**src/rtl/boot_sequencer_pkg.sv**
```systemverilog
// Shared types and defaults for the boot sequencer: state encoding, output bundle
// and the per-state output decode used to load the registered outputs.
package boot_sequencer_pkg;

  localparam int unsigned CNT_W           = 32;
  localparam int unsigned LOAD_CYCLES_DEF = 1;
  localparam int unsigned RUN_CYCLES_DEF  = 34;

  typedef enum logic [2:0] {
    IDLE,
    MEM_RST,
    MEM_LOAD,
    UNIT_RST,
    UC_RST,
    RUN,
    DUMP,
    DONE
  } state_t;

  typedef struct packed {
    logic im_rst;
    logic dm_rst;
    logic im_rd;
    logic dm_rd;
    logic im_wr;
    logic dm_wr;
    logic pc_rst;
    logic rb_rst;
    logic tf_rst;
    logic rf_rst;
    logic uc_rst;
    logic running;
    logic done;
  } outs_t;

  // Moore decode: outputs depend only on the state being entered.
  function automatic outs_t state_outputs(state_t s);
    outs_t o;
    o = '0;
    case (s)
      IDLE, MEM_RST: begin
        o.im_rst = 1'b1;
        o.dm_rst = 1'b1;
        o.pc_rst = 1'b1;
        o.rb_rst = 1'b1;
        o.tf_rst = 1'b1;
        o.rf_rst = 1'b1;
        o.uc_rst = 1'b1;
      end
      MEM_LOAD: begin
        o.im_rd  = 1'b1;
        o.dm_rd  = 1'b1;
        o.pc_rst = 1'b1;
        o.rb_rst = 1'b1;
        o.tf_rst = 1'b1;
        o.rf_rst = 1'b1;
        o.uc_rst = 1'b1;
      end
      UNIT_RST: begin
        o.pc_rst = 1'b1;
        o.rb_rst = 1'b1;
        o.tf_rst = 1'b1;
        o.rf_rst = 1'b1;
        o.uc_rst = 1'b1;
      end
      UC_RST:  o.uc_rst  = 1'b1;
      RUN:     o.running = 1'b1;
      DUMP: begin
        o.im_wr = 1'b1;
        o.dm_wr = 1'b1;
      end
      DONE:    o.done = 1'b1;
      default: o = '0;
    endcase
    return o;
  endfunction

endpackage

```
**src/rtl/boot_sequencer_seq_counter.sv**
```systemverilog
// Loadable down-counter with a zero flag; times the memory load window and the run limit.
module seq_counter #(
  parameter int unsigned W = 32
) (
  input  logic         CLK,
  input  logic         RESET,
  input  logic         load,
  input  logic [W-1:0] load_val,
  input  logic         dec,
  output logic         zero
);

  logic [W-1:0] count;

  always_ff @(posedge CLK or posedge RESET) begin
    if (RESET)
      count <= '0;
    else if (load)
      count <= load_val;
    else if (dec && count != '0)
      count <= count - W'(1);
  end

  assign zero = (count == '0);

endmodule

```
**src/rtl/boot_sequencer.sv**
```systemverilog
// Processor boot sequencer: memory reset/load, datapath and control-unit reset release,
// bounded or halt-terminated run, memory dump. All outputs come straight from flops.
//
// state    | meaning
// IDLE     | everything held in reset, waiting for start
// MEM_RST  | one cycle of full reset before loading memories
// MEM_LOAD | memories out of reset, image load strobes high for LOAD_CYCLES
// UNIT_RST | load finished, datapath and control unit still in reset
// UC_RST   | datapath released, control unit held one more cycle
// RUN      | processor running, run_count counting
// DUMP     | one cycle of memory image dump strobes
// DONE     | finished, run_count held, start re-boots
module boot_sequencer
  import boot_sequencer_pkg::*;
#(
  parameter int unsigned LOAD_CYCLES = LOAD_CYCLES_DEF,
  parameter int unsigned RUN_CYCLES  = RUN_CYCLES_DEF
) (
  input  logic             CLK,
  input  logic             RESET,
  input  logic             start,
  input  logic             halt,
  output logic             im_RESET,
  output logic             dm_RESET,
  output logic             im_read_file,
  output logic             dm_read_file,
  output logic             im_write_file,
  output logic             dm_write_file,
  output logic             pc_RESET,
  output logic             rb_RESET,
  output logic             tf_RESET,
  output logic             rf_RESET,
  output logic             uc_RESET,
  output logic             running,
  output logic             done,
  output logic [CNT_W-1:0] run_count
);

  state_t             state, next_state;
  outs_t              outs_q;
  logic               cnt_load, cnt_dec, cnt_zero;
  logic [CNT_W-1:0]   cnt_load_val;

  seq_counter #(.W(CNT_W)) u_seq_counter (
    .CLK      (CLK),
    .RESET    (RESET),
    .load     (cnt_load),
    .load_val (cnt_load_val),
    .dec      (cnt_dec),
    .zero     (cnt_zero)
  );

  always_ff @(posedge CLK or posedge RESET) begin
    if (RESET) begin
      state  <= IDLE;
      outs_q <= state_outputs(IDLE);
    end else begin
      state  <= next_state;
      outs_q <= state_outputs(next_state);
    end
  end

  // The counter is loaded with length-1 on entry so its zero flag marks the last cycle.
  always_comb begin
    next_state   = state;
    cnt_load     = 1'b0;
    cnt_load_val = '0;
    cnt_dec      = 1'b0;
    case (state)
      IDLE:     if (start) next_state = MEM_RST;
      MEM_RST: begin
        next_state   = MEM_LOAD;
        cnt_load     = 1'b1;
        cnt_load_val = CNT_W'(LOAD_CYCLES - 1);
      end
      MEM_LOAD: begin
        if (cnt_zero) next_state = UNIT_RST;
        else          cnt_dec    = 1'b1;
      end
      UNIT_RST: next_state = UC_RST;
      UC_RST: begin
        next_state   = RUN;
        cnt_load     = 1'b1;
        cnt_load_val = CNT_W'(RUN_CYCLES - 1);
      end
      RUN: begin
        cnt_dec = 1'b1;
        if (halt || (RUN_CYCLES != 0 && cnt_zero)) next_state = DUMP;
      end
      DUMP:     next_state = DONE;
      DONE:     if (start) next_state = MEM_RST;
      default:  next_state = IDLE;
    endcase
  end

  always_ff @(posedge CLK or posedge RESET) begin
    if (RESET)
      run_count <= '0;
    else if ((state == IDLE || state == DONE) && start)
      run_count <= '0;
    else if (state == RUN && run_count != '1)
      run_count <= run_count + CNT_W'(1);
  end

  assign im_RESET      = outs_q.im_rst;
  assign dm_RESET      = outs_q.dm_rst;
  assign im_read_file  = outs_q.im_rd;
  assign dm_read_file  = outs_q.dm_rd;
  assign im_write_file = outs_q.im_wr;
  assign dm_write_file = outs_q.dm_wr;
  assign pc_RESET      = outs_q.pc_rst;
  assign rb_RESET      = outs_q.rb_rst;
  assign tf_RESET      = outs_q.tf_rst;
  assign rf_RESET      = outs_q.rf_rst;
  assign uc_RESET      = outs_q.uc_rst;
  assign running       = outs_q.running;
  assign done          = outs_q.done;

endmodule

```
**config.mk**
```make
export PLATFORM = asap7
export DESIGN_NAME = boot_sequencer
export DESIGN_NICKNAME = d
export VERILOG_FILES = /design/src/rtl/boot_sequencer_pkg.sv /design/src/rtl/boot_sequencer_seq_counter.sv /design/src/rtl/boot_sequencer.sv
export SDC_FILE = /design/constraint.sdc
export NUM_CORES = 1
export LEC_CHECK = 0
export BUFFER_PORTS_ARGS = -buffer_cell BUFx2_ASAP7_75t_R
export CAP_MARGIN = 20
export CORE_MARGIN = 2
export CORE_UTILIZATION = 49
export CORNER = TC
export CTS_BUF_LIST = BUFx16f_ASAP7_75t_R
export CTS_CLUSTER_SIZE = 25
export DETAILED_ROUTE_END_ITERATION = 10
export PLACE_DENSITY = 0.67
export SLEW_MARGIN = 40
export SYNTH_ARGS = -nofsm -noshare
export SYNTH_HDL_FRONTEND = slang
export SYNTH_SLANG_ARGS = --single-unit
```
**constraint.sdc**
```tcl
# times in ps, capacitances in fF
create_clock -name CLK -period 1040 [get_ports CLK]
set_input_delay 52 -clock CLK [delete_from_list [all_inputs] [get_ports CLK]]
set_output_delay 52 -clock CLK [all_outputs]
set_load 2 [all_outputs]
```
Word-level counts from Yosys, hierarchy flattened. Cells that the tools add are included.

Flip-flop bits (word level): 80. Word-level logic and storage cells: 68.

Add/subtract/negate cells: 2. Equality and inequality tests: 15. Muxes and demuxes: 19. Reductions and logical operators: 16.

Operators by type and width (number): $mux W32 (4); $add A32 B1 Y32 const B (1); $logic_not A32 Y1 (1); $ne A32 B32 Y1 const B (1); $reduce_bool A32 Y1 (1); $sub A32 B1 Y32 const B (1); $eq A3 B3 Y1 const B (8); $pmux W3 S7 (1); $eq A3 B2 Y1 const B (4); $mux W3 (3); $eq A3 B1 Y1 const B (2); $logic_not A3 Y1 (2); $mux W2 (3); $mux W6 (1); $reduce_or A2 Y1 (3); $mux W1 (5); $reduce_or A5 Y1 (1); $mux W4 (1); $reduce_bool A2 Y1 (2); $reduce_or A4 Y1 (1); $logic_and A1 B1 Y1 (3); $logic_or A1 B1 Y1 (2); $pmux W1 S2 (1).

Longest topological paths before layout.
Depth after elaboration: 7. Mapped depth: 9. Mapped depth without buffers: 6.

Modules after synthesis. Synthesis repeated with hierarchy kept, for this count alone.

Cell total of the unflattened synthesis: 543. Area total of the unflattened synthesis: 74.664 sq um.

By module, submodules not included: boot_sequencer (times used 1, cells each 290, area each 38.943 sq um, seq. area each 15.921 sq um); seq_counter (times used 1, cells each 253, area each 35.721 sq um, seq. area each 12.131 sq um).

Worst setup path before layout. Ideal clock, no wire load.

Path kind: register to register. Start point: reg run_count[0]. End point: reg run_count[10]. Setup time: 18.8 ps. Arrival time: 334.6 ps. Data required time: 1021.2 ps. Slack: 686.5 ps. Stages on the path, launching flop included: 8. Period minus slack after synthesis: 353.5 ps. Cells stage by stage: DFFASRHQNx1 > OR4x2 > OR3x2 > OR4x2 > OA21x2 > BUFx3 > AOI21x1 > OA21x2.

Longest elaborated chain between the ends: 3. Elaborated cells between the ends (all ways): 6. Those cells by class: 1 x add/sub; 1 x eq/ne; 2 x mux; 2 x reduce/logical.

Ends and longest elaborated chain: start: declaration (line boot_sequencer.sv:36) `output logic [CNT_W-1:0] run_count`; start signal: assignment (line boot_sequencer.sv:102) `run_count <= run_count + CNT_W'(1);`; $add A32 B1 Y32 or $ne A32 B32 Y1 (tied branches) (line boot_sequencer.sv:102, boot_sequencer.sv:101); $mux W32 or $logic_and A1 B1 Y1 (tied branches) (line boot_sequencer.sv:101) `else if (state == RUN && run_count != '1)`; $mux W32 or $reduce_bool A2 Y1 (tied branches).

Several ways; a longest one is shown, not always the timed one. The select of a mux whose other input is x is not followed. A chain may end at the register's enable or synchronous reset.

Worst setup path after layout.
Start point: reg u_seq_counter.count[0]. End point: reg u_seq_counter.count[30].

Longest elaborated chain between the ends: 5. Elaborated cells between the ends (all ways): 9. Those cells by class: 1 x add/sub; 4 x mux; 4 x reduce/logical.

Ends and longest elaborated chain: start: declaration (line boot_sequencer_seq_counter.sv:13) `logic [W-1:0] count;`; start signal: assignment (line boot_sequencer_seq_counter.sv:19) `count <= load_val;`; start signal: assignment (line boot_sequencer_seq_counter.sv:21) `count <= count - W'(1);`; parallel branches: the longest is 5 deep, another holds $sub A32 B1 Y32.

Parallel ways; which one is timed is not known. The select of a mux whose other input is x is not followed.

==> summary.txt <==
Cells and area
  – Diode count: 0
  – Layout area overhead: 18.45%
  – Register area: 28.05 µm²
  – Fill cells: 669
  – Area of the multi-input gates: 29.68 µm²
  – Share of cells above drive strength 1: 29.48%
  – Fin cells: 635
  – Final Net Count: 553

Logic synthesis
  – Unique masters post-synth: 34
  – Asr flop ratio synth: 100.0%
  – Yosys reg bits: 74
  – Top_reg_cell synth: DFFASRHQNx1
  – Synthesized area: 62.13 µm²
  – Syn. warnings: 1
  – Synth Instances: 436
  – Mean Syn Cell Area: 0.1425 µm²
  – Register area share after synthesis: 45.15%

Power
  – LEAKAGE: 56.83 nW
  – Final Power: 0.4086 mW
  – Worst VDD drop: 2717 µV
  – P per Cell Area: 5553 mW/mm²

Route
  – 1st-pass router iterations: 4
  – Final WL: 1184 µm
  – DRC viols: 0
  – Initial DRC count: 101
  – Drt wl/cell: 1.865 µm
  – Via count: 4386
  – Post-DR vias/cell: 6.907
  – Routed Antenna Nets: 0

CTS
  – Clock root cell: BUFx16f
  – Hold-fix buffers at CTS: 0
  – Cts bufs inserted: 9
  – Post-CTS Resized: 0
  – CTS sink count: 74
  – CTS tree: built
  – Post-CTS setup repair buffer count: 0
  – Clock tree buffer depth: 2
  – Clk slew on worst S/H paths: 11 ps
  – Later-pin clock latency in the skew report: 48 ps
  – H-tree depth: 3

Critical path
  – Kind of cell adding the most delay to the critical path: simple AND/OR/NAND/NOR gates
  – Critical Path End Type: register
  – Worst path slowest cell: DFFASRHQNx1
  – Worst path cell trace: AND5x1 > AND5x1 > AOI22x1 > BUFx6f > AND5x1 > XNOR2x2 > AND2x2
  – Most used cell, CP: AND5x1
  – Crit-path max cell delay: 85 ps
  – Setup CP Type: register to register
  – Worst Setup Start Kind: register
  – Max FO, Critical Path: 12
  – R2R Path Start: u_seq_counter.count[0]
  – WP data arrival: 436 ps
  – CP required: 1068 ps
  – CP bufs+invs: 1
  – CP Launch Point: u_seq_counter.count[0]

STA
  – Worst-Margin Slew: 131.8 ps
  – Fin Hold WS: 11.09 ps
  – Hold Fails Final Rpt: 0
  – Endpoints failing setup: 0
  – Fmax: 2451 MHz
  – RSZ-0062 raised after global routing: false
  – Slew margin rel.: 58.81%
  – Fin Setup TNS: 0 ps
  – Fin. max-slew vios: 0
  – Crit share post-route: 39.22%
  – Clock skew: 3.778 ps
  – Min Tclk post-route: 407.9 ps

Die
  – Core Region: 123.7 µm²
  – Initial core utilization: 50.21%
  – Die width: 15.26 µm
  – Row cnt: 41
  – Ports: 49
  – Die Ht: 15.26 µm
  – DIE AREA: 232.8 µm²

Run status
  – Status: complete, no violations

Min path
  – Hold Path Class: input pin to asynchronous set/reset pin

Placement
  – Post-detail-place hpwl: 848.7 µm
  – Placed insts: 614
  – PortBufs: 48
  – Gpl congestion: 0.5037

Global routing
  – First-pass GRT wire length: 1911 µm
  – Vias in the first global route: 3963
  – GRT Util Overall: 6.231%
  – Pin count of the biggest net entering global routing: 40
  – GRT Residual Overflow: 0

Flow run
  – Max-cap violations: 0
-- flip-flops by register name, summed over array words and instances, names as in the netlist --
name and cells:
run_count 32, u_seq_counter.count 32, state 3, dm_RESET 1, dm_read_file 1, dm_write_file 1
done 1, pc_RESET 1, running 1, uc_RESET 1
-- stage by stage --
stage	util, %	worst slack [ps]	cell area [µm²]
2_1_floorplan	-	686.5	65.32
3_3_place_gp	55.99	604.5	69.28
3_5_place_dp	55.99	597.4	69.28
4_1_cts	58.67	595.1	72.59
5_1_grt	59.47	618.5	73.59
6_report	59.47	632.1	73.59
-- metal layers --
layer  GRT usage, %  part of all wire, %  routed length (µm)
M7                0                    0                   0
M6                0                    0                   0
M5            1.872                  2.9                  34
M4            1.845                  7.1                  84
M3            12.97                   52                 613
M2            13.62                   38                 451
-- layout make-up --
| class | count | share of cell area [%] |
|---|---|---|
| Multi-Input combinational cell | 282 | 40.34 |
| Sequential cell | 74 | 38.12 |
| Timing Repair Buffer | 55 | 6.222 |
| Tie cell | 74 | 4.399 |
| Clock buffer | 9 | 3.923 |
| Tap cell | 82 | 3.249 |
| Inverter | 53 | 3.170 |
| Clock inverter | 6 | 0.5746 |
-- kinds of logic after synthesis --
group / after synthesis / share of synthesized area, %
AOI/OAI and AO/OA: 80 / 14.27
other: 1 / 0.07041
and+or+nand+nor: 176 / 26.80
DFF: 74 / 45.15
buffers and inverters: 79 / 6.994
xor gates and xnor gates: 26 / 6.712
-- report_power, final --
| group | internal [mW] | switching, mW |
|---|---|---|
| clock | 0.0611 | 0.0369 |
| combinational | 0.0947 | 0.0991 |
| sequential | 0.0906 | 0.0261 |
-- placed cells by master (no fill, tap or decap), drive strengths merged --
master,count
AND2,35
AND3,46
AND4,18
AND5,7
AO21,29
AO22,3
AO221,6
AOI21,10
AOI211,3
AOI22,1
BUF,64
DFFASRHQN,74
INV,59
NAND2,7
NAND3,1
NOR2,14
NOR3,4
OA21,11
OA211,8
OAI21,6
OAI22,3
OR2,7
OR3,17
OR4,14
OR5,6
TIEHI,74
XNOR2,25
XOR2,1
-- worst paths after layout --
path / to / slack (ps) / depth (start not counted)
worst max-delay path: u_seq_counter.count[30] / 632 / 7
worst min-delay path: run_count[7] / 11 / 2
worst max register to register: u_seq_counter.count[30] / 632 / 7
worst min register to register: u_seq_counter.count[31] / 57 / 1
max in group asynchronous: uc_RESET / 910 / 3
min in group CLK: dm_write_file / 34 / 3
-- Yosys cell counts (7+ instances only) --
| master | instances | area (µm²) |
|---|---|---|
| OA211x2 | 8 | 0.9331 |
| AOI21x1 | 10 | 1.166 |
| NOR2x1 | 14 | 1.225 |
| AND3x1 | 46 | 4.024 |
| OR2x2 | 7 | 0.6124 |
| BUFx2 | 21 | 1.531 |
| AND4x1 | 18 | 1.837 |
| OA21x2 | 11 | 1.123 |
| INVx1 | 53 | 2.318 |
| AO21x1 | 28 | 2.449 |
| AND5x1 | 7 | 0.8165 |
| NAND2x1 | 7 | 0.6124 |
| DFFASRHQNx1 | 74 | 28.05 |
| OR4x1 | 12 | 1.225 |
| AND2x2 | 35 | 3.062 |
| XNOR2x2 | 25 | 4.010 |
| OR3x1 | 16 | 1.400 |
Power figures use the tool's default switching activity.
